This run uses the ASAP7 PDK with modified .lib files. The gates' delay, capacitance and power values were changed, so the results differ from those of the original ASAP7. The other PDK files (.lef, .gds, wire RC) are unchanged.

**src/rtl/mem_access_stage_if.sv**
```systemverilog
// Data-memory bus between the MEM-stage access unit (master) and the data memory (slave).
// Request fields are registered by the master and held until mem_ready.
interface mem_access_stage_if #(
  parameter int ADDR_W = 32
);
  logic              mem_req;
  logic              mem_we;
  logic [ADDR_W-1:0] mem_addr;
  logic [3:0]        mem_be;
  logic [31:0]       mem_wdata;
  logic              mem_ready;
  logic [31:0]       mem_rdata;

  modport master (
    output mem_req, mem_we, mem_addr, mem_be, mem_wdata,
    input  mem_ready, mem_rdata
  );

  modport slave (
    input  mem_req, mem_we, mem_addr, mem_be, mem_wdata,
    output mem_ready, mem_rdata
  );
endinterface

```
**src/rtl/mem_access_stage.sv**
```systemverilog
// MEM-stage data access unit: turns loads/stores into one req/ready bus transaction,
// stalls the pipeline while it is outstanding and formats load data into RDM.
module mem_access_stage #(
  parameter int ADDR_W = 32
) (
  input  logic        clk,
  input  logic        rst,
  input  logic        MemReadM,
  input  logic        MemWriteM,
  input  logic [1:0]  MemSizeM,
  input  logic        MemSignedM,
  input  logic [31:0] ALUOutM,
  input  logic [31:0] WriteDataM,
  output logic [31:0] RDM,
  output logic        StallM,
  output logic        MisalignM,
  mem_access_stage_if.master bus
);

  typedef enum logic [1:0] {
    IDLE = 2'd0,
    BUSY = 2'd1,
    DONE = 2'd2
  } state_t;

  localparam logic [1:0] SZ_BYTE = 2'b00;
  localparam logic [1:0] SZ_HALF = 2'b01;
  localparam logic [1:0] SZ_WORD = 2'b10;

  state_t            state_q, state_d;
  logic              req_q, req_d;
  logic              we_q, we_d;
  logic [ADDR_W-1:0] addr_q, addr_d;
  logic [3:0]        be_q, be_d;
  logic [31:0]       wdata_q, wdata_d;
  logic [31:0]       rdm_q, rdm_d;
  logic [1:0]        off_q, off_d;
  logic [1:0]        sz_q, sz_d;
  logic              sgn_q, sgn_d;
  logic              ld_q, ld_d;
  logic              access;

  function automatic logic [3:0] byte_enables(input logic [1:0] sz, input logic [1:0] off);
    logic [3:0] be;
    case (sz)
      SZ_BYTE: be = 4'(4'b0001 << off);
      SZ_HALF: be = 4'(4'b0011 << off);
      default: be = 4'b1111;
    endcase
    return be;
  endfunction

  function automatic logic [31:0] store_lanes(input logic [1:0] sz, input logic [31:0] wd);
    logic [31:0] r;
    case (sz)
      SZ_BYTE: r = {4{wd[7:0]}};
      SZ_HALF: r = {2{wd[15:0]}};
      default: r = wd;
    endcase
    return r;
  endfunction

  function automatic logic [31:0] load_format(input logic [31:0] w, input logic [1:0] off,
                                              input logic [1:0] sz, input logic sgn);
    logic        [7:0]  b;
    logic        [15:0] h;
    logic signed [7:0]  sb;
    logic signed [15:0] sh;
    logic signed [31:0] r;
    b  = w[{off, 3'b000} +: 8];
    h  = off[1] ? w[31:16] : w[15:0];
    sb = b;
    sh = h;
    case (sz)
      SZ_BYTE: r = sgn ? sb : $signed({24'b0, b});
      SZ_HALF: r = sgn ? sh : $signed({16'b0, h});
      default: r = w;
    endcase
    return r;
  endfunction

  assign access    = MemReadM | MemWriteM;
  assign MisalignM = access & ((MemSizeM == 2'b11) ||
                               (MemSizeM == SZ_HALF && ALUOutM[0]) ||
                               (MemSizeM == SZ_WORD && ALUOutM[1:0] != 2'b00));

  always_comb begin
    state_d = state_q;
    req_d   = req_q;
    we_d    = we_q;
    addr_d  = addr_q;
    be_d    = be_q;
    wdata_d = wdata_q;
    rdm_d   = rdm_q;
    off_d   = off_q;
    sz_d    = sz_q;
    sgn_d   = sgn_q;
    ld_d    = ld_q;
    StallM  = 1'b0;
    case (state_q)
      IDLE: begin
        // Misaligned/reserved accesses never reach the bus; the trap is raised downstream.
        if (access && !MisalignM) begin
          StallM  = 1'b1;
          state_d = BUSY;
          req_d   = 1'b1;
          we_d    = MemWriteM;
          addr_d  = ADDR_W'({ALUOutM[31:2], 2'b00});
          be_d    = byte_enables(MemSizeM, ALUOutM[1:0]);
          wdata_d = store_lanes(MemSizeM, WriteDataM);
          off_d   = ALUOutM[1:0];
          sz_d    = MemSizeM;
          sgn_d   = MemSignedM;
          ld_d    = MemReadM & ~MemWriteM;
        end
      end
      BUSY: begin
        StallM = 1'b1;
        if (bus.mem_ready) begin
          req_d   = 1'b0;
          state_d = DONE;
          if (ld_q) rdm_d = load_format(bus.mem_rdata, off_q, sz_q, sgn_q);
        end
      end
      // One unstalled cycle lets the instruction move on before the next access is seen.
      DONE:    state_d = IDLE;
      default: state_d = IDLE;
    endcase
  end

  always_ff @(posedge clk or posedge rst) begin
    if (rst) begin
      state_q <= IDLE;
      req_q   <= 1'b0;
      we_q    <= 1'b0;
      addr_q  <= '0;
      be_q    <= 4'b0000;
      wdata_q <= 32'h0;
      rdm_q   <= 32'h0;
      off_q   <= 2'b00;
      sz_q    <= 2'b00;
      sgn_q   <= 1'b0;
      ld_q    <= 1'b0;
    end else begin
      state_q <= state_d;
      req_q   <= req_d;
      we_q    <= we_d;
      addr_q  <= addr_d;
      be_q    <= be_d;
      wdata_q <= wdata_d;
      rdm_q   <= rdm_d;
      off_q   <= off_d;
      sz_q    <= sz_d;
      sgn_q   <= sgn_d;
      ld_q    <= ld_d;
    end
  end

  assign bus.mem_req   = req_q;
  assign bus.mem_we    = we_q;
  assign bus.mem_addr  = addr_q;
  assign bus.mem_be    = be_q;
  assign bus.mem_wdata = wdata_q;
  assign RDM           = rdm_q;

endmodule

```
**src/flat_wrapper.sv**
```systemverilog
// flat-port wrapper written by rule: the top's interface ports become plain ports
module mem_access_stage_flat 
#(
  parameter int ADDR_W = 32
)
  (clk, rst, MemReadM, MemWriteM, MemSizeM, MemSignedM, ALUOutM, WriteDataM, RDM, StallM, MisalignM, bus_mem_req, bus_mem_we, bus_mem_addr, bus_mem_be, bus_mem_wdata, bus_mem_ready, bus_mem_rdata);
  mem_access_stage_if #(.ADDR_W(ADDR_W)) bus_i ();
  input  logic clk;
  input  logic rst;
  input  logic MemReadM;
  input  logic MemWriteM;
  input  logic [1:0] MemSizeM;
  input  logic MemSignedM;
  input  logic [31:0] ALUOutM;
  input  logic [31:0] WriteDataM;
  output logic [31:0] RDM;
  output logic StallM;
  output logic MisalignM;
  output wire logic [$bits(bus_i.mem_req)-1:0] bus_mem_req;
  output wire logic [$bits(bus_i.mem_we)-1:0] bus_mem_we;
  output wire logic [$bits(bus_i.mem_addr)-1:0] bus_mem_addr;
  output wire logic [$bits(bus_i.mem_be)-1:0] bus_mem_be;
  output wire logic [$bits(bus_i.mem_wdata)-1:0] bus_mem_wdata;
  input wire logic [$bits(bus_i.mem_ready)-1:0] bus_mem_ready;
  input wire logic [$bits(bus_i.mem_rdata)-1:0] bus_mem_rdata;
  assign bus_mem_req = bus_i.mem_req;
  assign bus_mem_we = bus_i.mem_we;
  assign bus_mem_addr = bus_i.mem_addr;
  assign bus_mem_be = bus_i.mem_be;
  assign bus_mem_wdata = bus_i.mem_wdata;
  assign bus_i.mem_ready = bus_mem_ready;
  assign bus_i.mem_rdata = bus_mem_rdata;
  mem_access_stage #(.ADDR_W(ADDR_W)) u_core (.clk(clk), .rst(rst), .MemReadM(MemReadM), .MemWriteM(MemWriteM), .MemSizeM(MemSizeM), .MemSignedM(MemSignedM), .ALUOutM(ALUOutM), .WriteDataM(WriteDataM), .RDM(RDM), .StallM(StallM), .MisalignM(MisalignM), .bus(bus_i));
endmodule
```
**config.mk**
```make
export PLATFORM = asap7
export DESIGN_NAME = mem_access_stage_flat
export DESIGN_NICKNAME = d
export VERILOG_FILES = /design/src/rtl/mem_access_stage_if.sv /design/src/rtl/mem_access_stage.sv /design/src/flat_wrapper.sv
export SDC_FILE = /design/constraint.sdc
export NUM_CORES = 1
export LEC_CHECK = 0
export BUFFER_PORTS_ARGS = -buffer_cell BUFx2_ASAP7_75t_R
export CAP_MARGIN = 20
export CORE_MARGIN = 1.5
export CORE_UTILIZATION = 55
export CORNER = WC
export DETAILED_ROUTE_END_ITERATION = 7
export PLACE_DENSITY = 0.87
export SYNTH_ARGS = -nofsm -noshare
export SYNTH_HDL_FRONTEND = slang
export SYNTH_SLANG_ARGS = --single-unit
export WC_NLDM_LIB_FILES = /design/modified/asap7sc7p5t_AO_RVT_SS_nldm_211120.lib /design/modified/asap7sc7p5t_INVBUF_RVT_SS_nldm_220122.lib /design/modified/asap7sc7p5t_OA_RVT_SS_nldm_211120.lib /design/modified/asap7sc7p5t_SIMPLE_RVT_SS_nldm_211120.lib /design/modified/asap7sc7p5t_SEQ_RVT_SS_nldm_220123.lib
```
**constraint.sdc**
```tcl
# times in ps, capacitances in fF
create_clock -name clk -period 1260 [get_ports clk]
set_input_delay 126 -clock clk [delete_from_list [all_inputs] [get_ports clk]]
set_output_delay 126 -clock clk [all_outputs]
set_load 0.5 [all_outputs]
```
**asap7_excerpts/config.mk**
```make
# Some lines of asap7/config.mk
# A value set with ?= is a default, which the design's own settings replace.
export DONT_USE_CELLS          = *x1p*_ASAP7* *xp*_ASAP7*
export DONT_USE_CELLS          += SDF* ICG*
export IO_PLACER_H             ?= M4
export IO_PLACER_V             ?= M5
export MIN_ROUTING_LAYER       ?= M2
export MIN_CLK_ROUTING_LAYER   ?= M4
export MAX_ROUTING_LAYER       ?= M7
```
**asap7_excerpts/tech.lef**
```lef
# Some lines of asap7/lef/asap7_tech_1x_201209.lef
LAYER M2
  TYPE ROUTING ;
  DIRECTION HORIZONTAL ;
  WIDTH 0.018 ;
  PITCH 0.045 0.036 ;
END M2
LAYER M3
  TYPE ROUTING ;
  DIRECTION VERTICAL ;
  PITCH 0.036 ;
  WIDTH 0.018 ;
END M3
LAYER M4
  TYPE ROUTING ;
  DIRECTION HORIZONTAL ;
  PITCH 0.048 ;
  WIDTH 0.024 ;
END M4
LAYER M5
  TYPE ROUTING ;
  DIRECTION VERTICAL ;
  PITCH 0.048 ;
  WIDTH 0.024 ;
END M5
LAYER M6
  TYPE ROUTING ;
  DIRECTION HORIZONTAL ;
  PITCH 0.064 ;
  WIDTH 0.032 ;
END M6
LAYER M7
  TYPE ROUTING ;
  DIRECTION VERTICAL ;
  PITCH 0.064 ;
  WIDTH 0.032 ;
  TYPE ROUTING ;
  DIRECTION VERTICAL ;
END M7
# Some lines of asap7/lef/asap7sc7p5t_28_R_1x_220121a.lef
SITE asap7sc7p5t
  CLASS CORE ;
  SIZE 0.054 BY 0.270 ;
END asap7sc7p5t
```
**asap7_excerpts/setRC.tcl**
```tcl
# Some lines of asap7/setRC.tcl
# kohm/um and fF/um, for estimates until the routed wires are extracted.
set_layer_rc -layer M2 -resistance 4.62311E-02 -capacitance 1.84542E-01
set_layer_rc -layer M3 -resistance 3.63251E-02 -capacitance 1.53955E-01
set_layer_rc -layer M4 -resistance 2.03083E-02 -capacitance 1.89434E-01
set_layer_rc -layer M5 -resistance 1.93005E-02 -capacitance 1.71593E-01
set_layer_rc -layer M6 -resistance 1.18619E-02 -capacitance 1.76146E-01
set_layer_rc -layer M7 -resistance 1.25311E-02 -capacitance 1.47030E-01
set_wire_rc -signal -resistance 3.23151E-02 -capacitance 1.73323E-01
set_wire_rc -clock -resistance 5.13971E-02 -capacitance 1.44549E-01
```
**asap7_excerpts/modified/cells.lib**
```liberty
/* modified .lib (not the original values) */
/* An excerpt, not the whole library; the values are the modified ones that the flow read. Cells:
   for some kinds of gate, the type with the most instances after synthesis (run 1). Some cells of
   the worst setup path after layout (run 1) are included. Some of that path's arcs have their delay
   table, with only the index points near the path's slews and loads. The other tables are samples,
   cut to their first index points. All files have the units and conditions of the first. Other
   cells, attributes and tables are omitted. */
/* /design/modified/asap7sc7p5t_AO_RVT_SS_nldm_211120.lib (modified) */
library (asap7sc7p5t_AO_RVT_SS_nldm_211120) {
  delay_model : table_lookup;
  capacitive_load_unit (1,ff);
  leakage_power_unit : "1pW";
  time_unit : "1ps";
  voltage_unit : "1V";
  nom_voltage : 0.63;
  lu_table_template (delay_template_7x7_x1) {
    variable_1 : input_net_transition;
    variable_2 : total_output_net_capacitance;
  }
  cell (AO21x1_ASAP7_75t_R) {
    area : 0.08748;
    leakage_power () {
      value : 2154.02;
    }
    pin (Y) {
      direction : output;
      function : "(A1 * A2) + (B)";
      timing () {
        related_pin : "A1";
        timing_sense : positive_unate;
        timing_type : combinational;
        cell_rise (delay_template_7x7_x1) {
          index_1 ("5, 10, 20");
          index_2 ("0.72, 1.44");
          values ( \
            "17.9072, 21.7177", \
            "18.8236, 22.6364", \
            "20.5959, 24.3838" \
          );
        }
      }
    }
    pin (A1) {
      direction : input;
      capacitance : 0.771759;
    }
    pin (A2) {
      direction : input;
      capacitance : 0.792378;
    }
    pin (B) {
      direction : input;
      capacitance : 0.793711;
    }
  }
}
/* /design/modified/asap7sc7p5t_INVBUF_RVT_SS_nldm_220122.lib (modified) */
library (asap7sc7p5t_INVBUF_RVT_SS_nldm_211120) {
  lu_table_template (delay_template_7x7_x1) {
    variable_1 : input_net_transition;
    variable_2 : total_output_net_capacitance;
  }
  power_lut_template (power_template_7x7_x1) {
    variable_1 : input_transition_time;
    variable_2 : total_output_net_capacitance;
  }
  cell (BUFx2_ASAP7_75t_R) {
    area : 0.0729;
    leakage_power () {
      value : 2244.22;
    }
    pin (Y) {
      direction : output;
      function : "A";
      timing () {
        related_pin : "A";
        timing_sense : positive_unate;
        timing_type : combinational;
        cell_fall (delay_template_7x7_x1) {
          index_1 ("5, 10, 20");
          index_2 ("23.04, 46.08");
          values ( \
            "70.3765, 117.876", \
            "71.7889, 119.307", \
            "74.9141, 122.43" \
          );
        }
      }
    }
    pin (A) {
      direction : input;
      capacitance : 0.683775;
    }
  }
  cell (INVx1_ASAP7_75t_R) {
    area : 0.04374;
    leakage_power () {
      value : 608.156;
    }
    pin (Y) {
      direction : output;
      function : "!A";
      timing () {
        related_pin : "A";
        timing_sense : negative_unate;
        timing_type : combinational;
        cell_rise (delay_template_7x7_x1) {
          index_1 ("5, 10, 20");
          index_2 ("0.72, 1.44, 2.88");
          values ( \
            "6.45842, 9.50515, 15.5212", \
            "7.60858, 10.6763, 16.6992", \
            "9.8865, 13.0187, 19.0551" \
          );
        }
      }
      internal_power () {
        related_pin : "A";
        rise_power (power_template_7x7_x1) {
          index_1 ("5, 10, 20");
          index_2 ("0.72, 1.44");
          values ( \
            "0.0747852, 0.0759396", \
            "0.0726473, 0.0742929", \
            "0.0701977, 0.0713354" \
          );
        }
      }
    }
    pin (A) {
      direction : input;
      capacitance : 0.625067;
    }
  }
}
/* /design/modified/asap7sc7p5t_OA_RVT_SS_nldm_211120.lib (modified) */
library (asap7sc7p5t_OA_RVT_SS_nldm_211120) {
  lu_table_template (delay_template_7x7_x1) {
    variable_1 : input_net_transition;
    variable_2 : total_output_net_capacitance;
  }
  power_lut_template (power_template_7x7_x1) {
    variable_1 : input_transition_time;
    variable_2 : total_output_net_capacitance;
  }
  cell (OA21x2_ASAP7_75t_R) {
    area : 0.10206;
    leakage_power () {
      value : 2246.11;
    }
    pin (Y) {
      direction : output;
      function : "(A1 * B) + (A2 * B)";
      timing () {
        related_pin : "A1";
        timing_sense : positive_unate;
        timing_type : combinational;
        cell_rise (delay_template_7x7_x1) {
          index_1 ("5, 10");
          index_2 ("1.44, 2.88");
          values ( \
            "22.346, 26.6396", \
            "23.479, 27.7786" \
          );
        }
      }
      internal_power () {
        related_pin : "B";
        when : "(!A1 * A2)";
        rise_power (power_template_7x7_x1) {
          index_1 ("5, 10");
          index_2 ("1.44, 2.88, 5.76");
          values ( \
            "0.173444, 0.181063, 0.188162", \
            "0.171017, 0.178368, 0.185589" \
          );
        }
      }
    }
    pin (A1) {
      direction : input;
      capacitance : 0.702817;
    }
    pin (A2) {
      direction : input;
      capacitance : 0.743806;
    }
    pin (B) {
      direction : input;
      capacitance : 0.728303;
    }
  }
}
/* /design/modified/asap7sc7p5t_SIMPLE_RVT_SS_nldm_211120.lib (modified) */
library (asap7sc7p5t_SIMPLE_RVT_SS_nldm_211120) {
  lu_table_template (delay_template_7x7_x1) {
    variable_1 : input_net_transition;
    variable_2 : total_output_net_capacitance;
  }
  cell (AND2x2_ASAP7_75t_R) {
    area : 0.08748;
    leakage_power () {
      value : 2755.32;
    }
    pin (Y) {
      direction : output;
      function : "(A * B)";
      timing () {
        related_pin : "A";
        timing_sense : positive_unate;
        timing_type : combinational;
        cell_rise (delay_template_7x7_x1) {
          index_1 ("5, 10, 20");
          index_2 ("1.44, 2.88, 5.76");
          values ( \
            "19.8321, 23.8087, 30.8126", \
            "20.8315, 24.8061, 31.8149", \
            "22.6675, 26.6297, 33.6363" \
          );
        }
      }
    }
    pin (A) {
      direction : input;
      capacitance : 0.536995;
    }
    pin (B) {
      direction : input;
      capacitance : 0.588466;
    }
  }
  cell (NAND2x1_ASAP7_75t_R) {
    area : 0.08748;
    leakage_power () {
      value : 1223.88;
    }
    pin (Y) {
      direction : output;
      function : "(!A) + (!B)";
    }
    pin (A) {
      direction : input;
      capacitance : 1.35035;
    }
    pin (B) {
      direction : input;
      capacitance : 1.34969;
    }
  }
  cell (NAND2x2_ASAP7_75t_R) {
    area : 0.1458;
    pin (Y) {
      direction : output;
      function : "(!A) + (!B)";
      timing () {
        related_pin : "A";
        timing_sense : negative_unate;
        timing_type : combinational;
        cell_rise (delay_template_7x7_x1) {
          index_1 ("40, 80");
          index_2 ("11.52, 23.04");
          values ( \
            "47.3063, 76.0506", \
            "58.8781, 87.9029" \
          );
        }
      }
      timing () {
        related_pin : "B";
        timing_sense : negative_unate;
        timing_type : combinational;
        cell_fall (delay_template_7x7_x1) {
          index_1 ("40, 80, 160, 320");
          index_2 ("2.88, 5.76");
          values ( \
            "17.832, 23.9799", \
            "23.2424, 31.6529", \
            "29.8595, 41.6418", \
            "37.5444, 53.8948" \
          );
        }
      }
    }
    pin (A) {
      direction : input;
      capacitance : 2.61518;
    }
    pin (B) {
      direction : input;
      capacitance : 2.78999;
    }
  }
  cell (NOR2x1_ASAP7_75t_R) {
    area : 0.08748;
    leakage_power () {
      value : 1636.56;
    }
    pin (Y) {
      direction : output;
      function : "(!A * !B)";
      timing () {
        related_pin : "A";
        timing_sense : negative_unate;
        timing_type : combinational;
        cell_rise (delay_template_7x7_x1) {
          index_1 ("5, 10");
          index_2 ("0.72, 1.44");
          values ( \
            "14.7814, 19.7105", \
            "16.5114, 21.4771" \
          );
        }
      }
    }
    pin (A) {
      direction : input;
      capacitance : 1.32569;
    }
    pin (B) {
      direction : input;
      capacitance : 1.34747;
    }
  }
  cell (OR2x2_ASAP7_75t_R) {
    area : 0.08748;
    leakage_power () {
      value : 1706.12;
    }
    pin (Y) {
      direction : output;
      function : "(A) + (B)";
    }
    pin (A) {
      direction : input;
      capacitance : 0.619675;
    }
    pin (B) {
      direction : input;
      capacitance : 0.637736;
    }
  }
  cell (OR3x1_ASAP7_75t_R) {
    area : 0.08748;
    pin (Y) {
      direction : output;
      function : "(A) + (B) + (C)";
      timing () {
        related_pin : "B";
        timing_sense : positive_unate;
        timing_type : combinational;
        cell_fall (delay_template_7x7_x1) {
          index_1 ("80, 160, 320");
          index_2 ("2.88, 5.76, 11.52");
          values ( \
            "73.9902, 89.9558, 119.219", \
            "85.6224, 102.063, 131.896", \
            "103.304, 120.284, 150.343" \
          );
        }
      }
    }
    pin (A) {
      direction : input;
      capacitance : 0.719424;
    }
    pin (B) {
      direction : input;
      capacitance : 0.669283;
    }
    pin (C) {
      direction : input;
      capacitance : 0.669965;
    }
  }
  cell (TIEHIx1_ASAP7_75t_R) {
    area : 0.04374;
    leakage_power () {
      value : 1.43322;
    }
    pin (H) {
      direction : output;
      function : "1";
    }
  }
}
/* /design/modified/asap7sc7p5t_SEQ_RVT_SS_nldm_220123.lib (modified) */
library (asap7sc7p5t_SEQ_RVT_SS_nldm_220123) {
  lu_table_template (delay_template_7x7) {
    variable_1 : input_net_transition;
    variable_2 : total_output_net_capacitance;
  }
  power_lut_template (passive_power_template_7x1) {
    variable_1 : input_transition_time;
  }
  cell (DFFASRHQNx1_ASAP7_75t_R) {
    area : 0.37908;
    leakage_power () {
      value : 3443.78;
    }
    pin (QN) {
      direction : output;
      function : "IQN";
      timing () {
        related_pin : "CLK";
        timing_sense : non_unate;
        timing_type : rising_edge;
        cell_rise (delay_template_7x7) {
          index_1 ("5, 10");
          index_2 ("0.72, 1.44, 2.88");
          values ( \
            "61.083, 67.6689, 78.5898", \
            "62.575, 69.1729, 80.0905" \
          );
        }
      }
    }
    pin (CLK) {
      direction : input;
      capacitance : 0.542477;
      internal_power () {
        when : "(!D * !RESETN * !SETN * !QN)";
        rise_power (passive_power_template_7x1) {
          index_1 ("5, 10");
          values ( \
            "0.229249, 0.227552" \
          );
        }
      }
    }
    pin (D) {
      direction : input;
      capacitance : 0.659764;
    }
    pin (RESETN) {
      direction : input;
      capacitance : 0.880031;
    }
    pin (SETN) {
      direction : input;
      capacitance : 1.28301;
    }
    ff (IQN,IQNN) {
      clear : "!SETN";
      clocked_on : "CLK";
      next_state : "!D";
      preset : "!RESETN";
    }
  }
}
```
# results with the modified .lib
Word level (Yosys, flattened, before mapping)
Cells that the tools add are included.
{ "totals": {"reg_bits": 108, "in_bits": 104, "output_inout_bits": 104, "word_cells": 54} }
{ "classes": {"n_eq_ne": 7, "shifts": 3, "muxes": 14, "bitwise_logic": 4, "reduce_logical": 15} }
{ "ops": {"columns": ["operator", "count"], "rows": [
  ["$pmux W32 S2", 2],
  ["$mux W32", 2],
  ["$shiftx A32 B6 Y8", 1],
  ["$mux W16", 1],
  ["$pmux W4 S2", 1],
  ["$eq A2 B1 Y1 const B", 3],
  ["$logic_not A2 Y1", 3],
  ["$reduce_and A3 Y1", 2],
  ["$eq A2 B2 Y1 const B", 2],
  ["$mux W2", 2],
  ["$pmux W1 S2", 2],
  ["$pmux W2 S2", 1],
  ["$reduce_and A2 Y1", 2],
  ["$reduce_bool A2 Y1", 2],
  ["$shl A1 B2 Y4 const A", 1],
  ["$shl A2 B2 Y4 const A", 1],
  ["$logic_and A1 B1 Y1", 3],
  ["$mux W1", 3],
  ["$and A1 B1 Y1", 2],
  ["$logic_or A1 B1 Y1", 2],
  ["$ne A2 B1 Y1 const B", 1],
  ["$ne A2 B2 Y1 const B", 1],
  ["$logic_not A1 Y1", 1],
  ["$not A1 Y1", 1],
  ["$or A1 B1 Y1", 1]
]} }

Logic depth before layout (Yosys ltp)
Gate-level depths: netlist (run 1).
{ "logic_depth": {"ltp_word": 9, "mapped_depth": 7, "depth_no_buf": 5} }

Worst setup path after synthesis (run 1)
No wires, ideal clock.
{ "synth_path": {"path_type": "input-to-output", "start": "input port MemSizeM[1]", "end": "output port StallM", "arrival_ps": 335.3, "required_time_ps": 1134.0, "slack_ps": 798.7, "cell_stages": 6, "n_path_buf": 2, "cell_sequence": "BUFx2 > AO21x1 > NAND2x2 > NAND2x2 > BUFx3 > NAND2x1"} }
{ "synth_between": {"elab_chain_cells": 9, "elab_cells_between_ends": 12, "cone_classes": "eq/ne: 3; mux: 2; bitwise: 1; reduce/logical: 6"} }
{ "synth_lines": {"columns": ["item", "line_no", "text"], "rows": [
  ["start: declaration", "flat_wrapper.sv:12", "input logic [1:0] MemSizeM;"],
  ["$eq A2 B1 Y1", "mem_access_stage.sv:84", "(MemSizeM == SZ_HALF && ALUOutM[0]) ||"],
  ["$logic_and A1 B1 Y1", "mem_access_stage.sv:84", null],
  ["$logic_or A1 B1 Y1", "mem_access_stage.sv:83", "assign MisalignM = access & ((MemSizeM == 2'b11) ||"],
  ["$logic_or A1 B1 Y1 (*)", "mem_access_stage.sv:84", null],
  ["$and A1 B1 Y1 (*)", "mem_access_stage.sv:83", null],
  ["$logic_not A1 Y1 (*)", "mem_access_stage.sv:103", "if (access && !MisalignM) begin"],
  ["$logic_and A1 B1 Y1 (*)", "mem_access_stage.sv:103", null],
  ["$mux W1 (*)", "mem_access_stage.sv:103", null],
  ["$pmux W1 S2 (*)", "mem_access_stage.sv:100", "case (state_q)"],
  ["end: declaration", "flat_wrapper.sv:17", "output logic StallM;"]
]} }
Every way passes the cells marked *; elsewhere a longest branch is shown, timed or not.

Worst setup path in the final report (run 1)
{ "layout_path": {"start": "input port MemSizeM[0]", "end": "output port StallM"} }
Same word-level chain as after synthesis.

Cells and area after synthesis (run 1), for the excerpt's cell types
{ "synth_cells_by_type": {"columns": ["lib_cell", "count", "area_um2"], "rows": [
  ["INVx1", 135, 5.905],
  ["DFFASRHQNx1", 108, 40.941],
  ["OA21x2", 87, 8.879],
  ["AO21x1", 62, 5.424],
  ["NAND2x1", 37, 3.237],
  ["BUFx2", 37, 2.697],
  ["OR2x2", 16, 1.400],
  ["OR3x1", 12, 1.050],
  ["AND2x2", 11, 0.962],
  ["NAND2x2", 3, 0.437],
  ["NOR2x1", 3, 0.262],
  ["TIEHIx1", 1, 0.044],
  ["other types (12)", 107, 13.414],
  ["all cells", 619, 84.651]
]} }

Worst setup path after layout (run 1), arc by arc
Loads are pin plus wire capacitance. Wire resistance can move a delay away from a plain table lookup.
{ "layout_launch": {"path_type": "input-to-output", "input_arrival_ps": 126.0} }
{ "layout_arcs": {"columns": ["lib_cell", "arc", "edge_in_out", "input_wire_delay_ps", "input_slew_ps", "output_load_fF", "arc_delay_ps"], "rows": [
  ["BUFx2", "A -> Y", "fall -> fall", 0.0, 0.1, 30.73, 80.7],
  ["OR3x1", "B -> Y", "fall -> fall", 5.8, 149.4, 3.43, 87.0],
  ["NAND2x2", "A -> Y", "fall -> rise", 0.4, 50.8, 21.40, 72.3],
  ["NAND2x2", "B -> Y", "rise -> fall", 3.0, 136.7, 2.95, 28.1],
  ["NAND2x1", "A -> Y", "fall -> rise", 0.2, 34.5, 1.39, 23.4],
  ["BUFx2", "A -> Y", "rise -> rise", 0.2, 26.4, 0.68, 24.9]
]} }
{ "layout_path_end": {"arrival_ps": 452.2, "required_time_ps": 1134.0, "slack_ps": 681.8} }

# results with the modified .lib
==> flow_summary.yaml, run 1 <==
setup_path:
  slowest_delay_ps: 87
  crit_arrival_ps: 452
  cp_slowest_cell: "OR3x1"
  setup.worst_path.start_class: "input port"
  crit_buf_inv: 2
  crit_chain: "BUFx2 > OR3x1 > NAND2x2 > NAND2x2 > NAND2x1 > BUFx2"
  path_class: "in -> out"
  r2r_cells: 5
  path_delay_family: "simple AND/OR/NAND/NOR gates"
  cp-end-kind: "primary output"
  cp.depth: 6
  required_ps: 1134
  worstPathMaxFanout: 30
synth:
  yosysWarnings: 1
  yosys.area_share.adder: 0
  ys_types: 24
  syn-mean-instance-area_um2: 0.137
  synthesis.area_um2: 84.7
  synth_comb_area_leader: "compound AO/OA/AOI/OAI gates"
  ys_ff_latch: 108
  synthCells: 619
  synth_xor_area_frac: 0
  synthSimpleGateAreaFrac: 0.0932
  yosysSeqAreaShare: 0.484
  synth_compound_area_frac: 0.311
placed_design:
  hpwl_um: 1590
  dp.cells: 985
  port_buffers: 205
  place.gp.congestion: 0.578
  dp_worst_setup_slack_ps: 670
route:
  vias: 6822
  dr_wl_m4_um: 304
  drc_errors: 0
  routed_wl_um: 2060
  first_pass_iters: 3
  drtAntennaViolNets: 0
  wl_m2_um: 702
  drtIter0Drc: 201
  m3_length_um: 932
  avgViaCountPerCell: 6.82
  wl_per_cell_um: 2.06
cts:
  cts_setup_buffers: 0
  root_buffer: "BUFx4"
  htreeDepth: 3
  clk_pin_slew_ps: 49
  insertion_delay_ps: 89
  clock_sinks: 108
  cts_tree: "built"
  cts_buffer_depth: 2
  cts_hold_buf: 0
  post_cts_resized: 0
  cts_buffers: 9
sta:
  final.period_utilization: 0.459
  final.setup.tns_ps: 0
  skew_ps: 7.51
  slew_headroom: 0.213
  setup_ws_ps: 682
  setup_violations: 0
  drv_slew: 0
  min_period_ps: 578
  hold_viol: 0
  max_freq_mhz: 1730
  rsz0062_at_grt: "no"
  tightest_slew_ps: 252
die:
  die_h_um: 15.4
  die_x_um: 15.4
  core_um2: 150
  die_area_um2: 237
  initial_core_util: 0.563
  rows: 45
  ios: 208
global_route:
  overflow: 0
  grt_pass1_vias: 6219
  grt_pass1_wl_um: 3180
  grtUsageTotal: 0.102
  grt_max_degree: 78
outcome:
  status: "finished clean"
final_layout:
  finalNonFillerCells: 1001
  antennaDiodeCount: 0
  fill_cells: 822
  final_nets: 1010
  layout_commonest_cell: "BUFx2"
  most-common-layout-cells: "BUFx2 (210), INVx1 (134), DFFASRHQNx1 (108), TIEHIx1 (108), OA21x2 (87)"
  layout-drive-gt1-share: 0.418
  area_growth_pct: 25.5
pwr:
  p_per_area_nw_per_um2: 3690
  leakage_nw: 980
  peakVddDrop_uv: 1000
flow_run:
  maxCapViolations: 0
worst_hold_path:
  worstHoldPathType: "in -> reg"
  holdPathStages: 2
-- cell usage after synthesis --
master	number	area (um^2)
BUFx3	6	0.525
AND4x1	1	0.102
AO222x2	7	1.22
AOI211x1	1	0.175
OA211x2	28	3.27
OA21x2	87	8.88
AOI22x1	25	3.65
AND2x2	11	0.962
AND3x1	5	0.437
AOI21x1	28	3.27
AO32x1	2	0.233
OR2x2	16	1.40
DFFASRHQNx1	108	40.9
AO21x1	62	5.42
BUFx12f	1	0.262
NAND2x1	37	3.24
BUFx2	37	2.70
OR3x1	12	1.05
TIEHIx1	1	0.0437
NOR2x1	3	0.262
TIELOx1	1	0.0437
NAND2x2	3	0.437
OAI21x1	2	0.233
INVx1	135	5.90
-- logic make-up (layout without fill, tap and decap cells) --
group,Yosys count,count (layout)
AO/OA/AOI/OAI,242,242
buffers and inverters,179,363
flip-flops,108,108
other,2,110
AND/OR/NAND/NOR,88,88
-- cell type report --
type / instances / area [um^2] / share of cell area
repair buffers: 212 / 15.5 / 0.146
multi-input cells: 330 / 34.2 / 0.322
flip-flops and latches: 108 / 40.9 / 0.385
tie cells: 110 / 4.81 / 0.0453
inverters: 135 / 5.95 / 0.0560
clock inverters: 6 / 1.04 / 0.00974
well taps: 90 / 2.62 / 0.0247
clock buffers: 10 / 1.12 / 0.0106
-- worst reg2reg max path, delay by kind of cell, from the launching register on --
| family | cells | stage delay (ps) |
|---|---|---|
| AOI/OAI and AO/OA | 2 | 123 |
| and+or+nand+nor | 2 | 110 |
| buffers and inverters | 1 | 85 |
| DFF | 1 | 104 |
-- final timing paths --
kind | start | to | slack (ps)
min in group asynchronous | rst | u_core.bus.mem_addr[11] | 67
max in group asynchronous | rst | u_core.RDM[4] | 969
hold reg to reg | u_core.RDM[7] | u_core.RDM[7] | 67
setup / recovery | MemSizeM[0] | StallM | 682
hold / removal | ALUOutM[19] | u_core.bus.mem_addr[19] | 55
setup reg to reg | u_core.state_q[1] | u_core.bus.mem_be[3] | 818
-- where the power goes --
| part | leakage (nW) | internal (W) | switching [W] |
|---|---|---|---|
| Combinational | 701 | 0.0000907 | 0.0000858 |
| Clock | 31.8 | 0.0000173 | 0.0000332 |
| Sequential | 248 | 0.000139 | 0.0000250 |
-- flip-flops by register name (all words and copies together), names as in the netlist --
signal	count
u_core.RDM	32
u_core.bus.mem_wdata	32
u_core.bus.mem_addr	30
u_core.bus.mem_be	4
u_core.off_q	2
u_core.state_q	2
u_core.sz_q	2
u_core.bus.mem_req	1
u_core.bus.mem_we	1
u_core.ld_q	1
u_core.sgn_q	1
-- stage by stage --
step,power (W),hold WS (ps),instance area (um^2),util
finish,0.000392,55.4,106,0.707
global route,0.000406,48.9,106,0.707
CTS,0.000394,53.0,106,0.707
detailed placement,0.000345,68.6,104,0.693
global placement,0.000343,68.2,104,0.693
floorplan,0.000288,66.0,89.4,-
-- routing by layer --
layer,up-vias,GRT usage,share of wire
M1,2483,-,-
M2,3616,0.232,0.34
M3,607,0.187,0.45
M4,116,0.0430,0.15
M5,0,0.0430,0.060
M6,0,0,0
M7,-,0,0
Note: power is estimated with default switching activity, not from simulation.
==> inputs of run 2 (changes only) <==
--- a/config.mk
+++ b/config.mk
@@ -8,10 +8,10 @@
 export BUFFER_PORTS_ARGS = -buffer_cell BUFx2_ASAP7_75t_R
 export CAP_MARGIN = 20
 export CORE_MARGIN = 1.5
-export CORE_UTILIZATION = 55
+export CORE_UTILIZATION = 48
 export CORNER = WC
 export DETAILED_ROUTE_END_ITERATION = 7
-export PLACE_DENSITY = 0.87
+export PLACE_DENSITY = 0.81
 export SYNTH_ARGS = -nofsm -noshare
 export SYNTH_HDL_FRONTEND = slang
 export SYNTH_SLANG_ARGS = --single-unit
==> constraint.sdc (replaced) <==
# times in ps, capacitances in fF
create_clock -name clk -period 481 [get_ports clk]
set_input_delay 48.1 -clock clk [delete_from_list [all_inputs] [get_ports clk]]
set_output_delay 48.1 -clock clk [all_outputs]
set_load 0.5 [all_outputs]
# results with the modified .lib
==> run 2 against run 1 <==
  * Power rose to 2.7 times the previous value
  * Cell count rose by 12%
  * Largest cell class unchanged
  * Routed wire length rose by 11%
  * Largest power group unchanged
  * Utilization fell by 3.6 points
  * Combinational power rose to 2.8 times the previous value
  * Global-route usage barely moved
  * Register-to-register slack got worse by 730 ps
  * Die area rose by 12%
==> flow_summary.yaml, run 2 (synthesized netlist as in run 1, its figures left out) <==
die:
  die_area_um2: 265
  die_x_um: 16.3
  ios: 208
  initial_core_util: 0.494
  die_h_um: 16.3
  rows: 48
  core_um2: 171
pwr:
  switching_power_w: 0.000385
  intPower_w: 0.000666
  pwr-share-comb: 0.465
  p_clk_frac: 0.128
  leakage_nw: 1120
  power_frac_seq: 0.408
  p_sw_frac: 0.366
  peakVddDrop_uv: 2980
  p_per_area_nw_per_um2: 9140
global_route:
  grtUsageTotal: 0.102
  grt_pass1_vias: 6755
  overflow: 0
  grt_max_degree: 70
  grt_pass1_wl_um: 3480
final_layout:
  layout_commonest_cell: "BUFx2"
  utilization: 0.671
  area_growth_pct: 36.0
  most-common-layout-cells: "BUFx2 (319), INVx1 (134), DFFASRHQNx1 (108), TIEHIx1 (108), OA21x2 (87)"
  layout-drive-gt1-share: 0.483
  antennaDiodeCount: 0
  fill_cells: 876
  regArea_um2: 40.9
  multi_input_area_um2: 34.2
  final_nets: 1125
route:
  drtIter0Drc: 169
  routed_wl_um: 2300
  first_pass_iters: 4
  drtAntennaViolNets: 0
  vias: 7312
  m3_length_um: 1110
  drc_errors: 0
  avgViaCountPerCell: 6.52
  dr_wl_m4_um: 312
  wl_m2_um: 750
  wl_per_cell_um: 2.05
placed_design:
  place.gp.congestion: 0.601
  port_buffers: 205
  hpwl_um: 1650
cts:
  post_cts_resized: 0
  cts_tree: "built"
  htreeDepth: 3
  cts_buffers: 9
  clk_pin_slew_ps: 44
  clock_sinks: 108
  cts_buffer_depth: 2
  root_buffer: "BUFx4"
  insertion_delay_ps: 88
sta:
  slew_headroom: 0.292
  drv_slew: 0
  hold_viol: 0
  final.period_utilization: 0.846
  min_period_ps: 407
  rsz0062_at_grt: "no"
  whs_ps: 5.15
  max_freq_mhz: 2460
  tightest_slew_ps: 227
  skew_ps: 6.80
  final.setup.tns_ps: 0
  setup_violations: 0
setup_path:
  ff2ff_setup_slack_ps: 91
  required_ps: 433
  path_class: "reg -> out"
  setup.worst_path.start_class: "register"
  r2r_cells: 5
  worstPathMaxFanout: 15
  cp-end-kind: "primary output"
  crit_arrival_ps: 359
worst_hold_path:
  holdPathStages: 4
  worstHoldPathType: "in -> reg"
outcome:
  status: "finished clean"
flow_run:
  maxCapViolations: 0
## run 2: cell type report
type | instances | share of cell area
Tie cell | 110 | 0.0418
Sequential cell | 108 | 0.356
Inverter | 135 | 0.0517
Timing Repair Buffer | 327 | 0.210
Tap cell | 96 | 0.0243
Clock buffer | 11 | 0.0113
Clock inverter | 4 | 0.00735
Multi-Input combinational cell | 330 | 0.297
## run 2: routing by layer
layer,share of wire,track usage
M2,0.33,0.211
M3,0.48,0.203
M4,0.14,0.0495
M5,0.057,0.0382
M6,0,0
M7,0,0
## run 2: worst paths after layout
check	endpoint	from
hold / removal	u_core.RDM[30]	bus_mem_rdata[30]
hold reg to reg	u_core.bus.mem_wdata[30]	u_core.bus.mem_wdata[30]
max in group asynchronous	u_core.bus.mem_addr[16]	rst
min in group asynchronous	u_core.bus.mem_addr[5]	rst
setup reg to reg	u_core.RDM[24]	u_core.off_q[1]
setup / recovery	StallM	u_core.state_q[1]
## run 2: power by group through the flow
stage	combinational [W]	sequential, W	clock (W)
6_report	0.000489	0.000429	0.000134
5_1_grt	0.000512	0.000433	0.000141
4_1_cts	0.000486	0.000428	0.000135
3_5_place_dp	0.000472	0.000436	0
3_3_place_gp	0.000468	0.000434	0
2_1_floorplan	0.000329	0.000425	0
## run 2: repair_timing
| action | in CTS | in global routing |
|---|---|---|
| hold buffers | 96 | 14 |
| setup buffers | 0 | 0 |
| endpoints found under the hold margin | 77 | 14 |
## run 2: through the flow
stage	cells	power [W]	setup slack (ps)	instance area (um^2)
2_1_floorplan	727	0.000754	28.3	89.4
3_3_place_gp	996	0.000902	76.9	105
3_5_place_dp	996	0.000908	73.1	105
4_1_cts	1107	0.00105	72.5	114
5_1_grt	1121	0.00109	61.8	115
6_report	1121	0.00105	74.3	115
## run 2: critical path, cell delays in order, from the launching register on
cell and delay [ps]:
DFFASRHQNx1 104, OA211x2 64, NAND2x2 53, NAND2x1 19
BUFx2 27
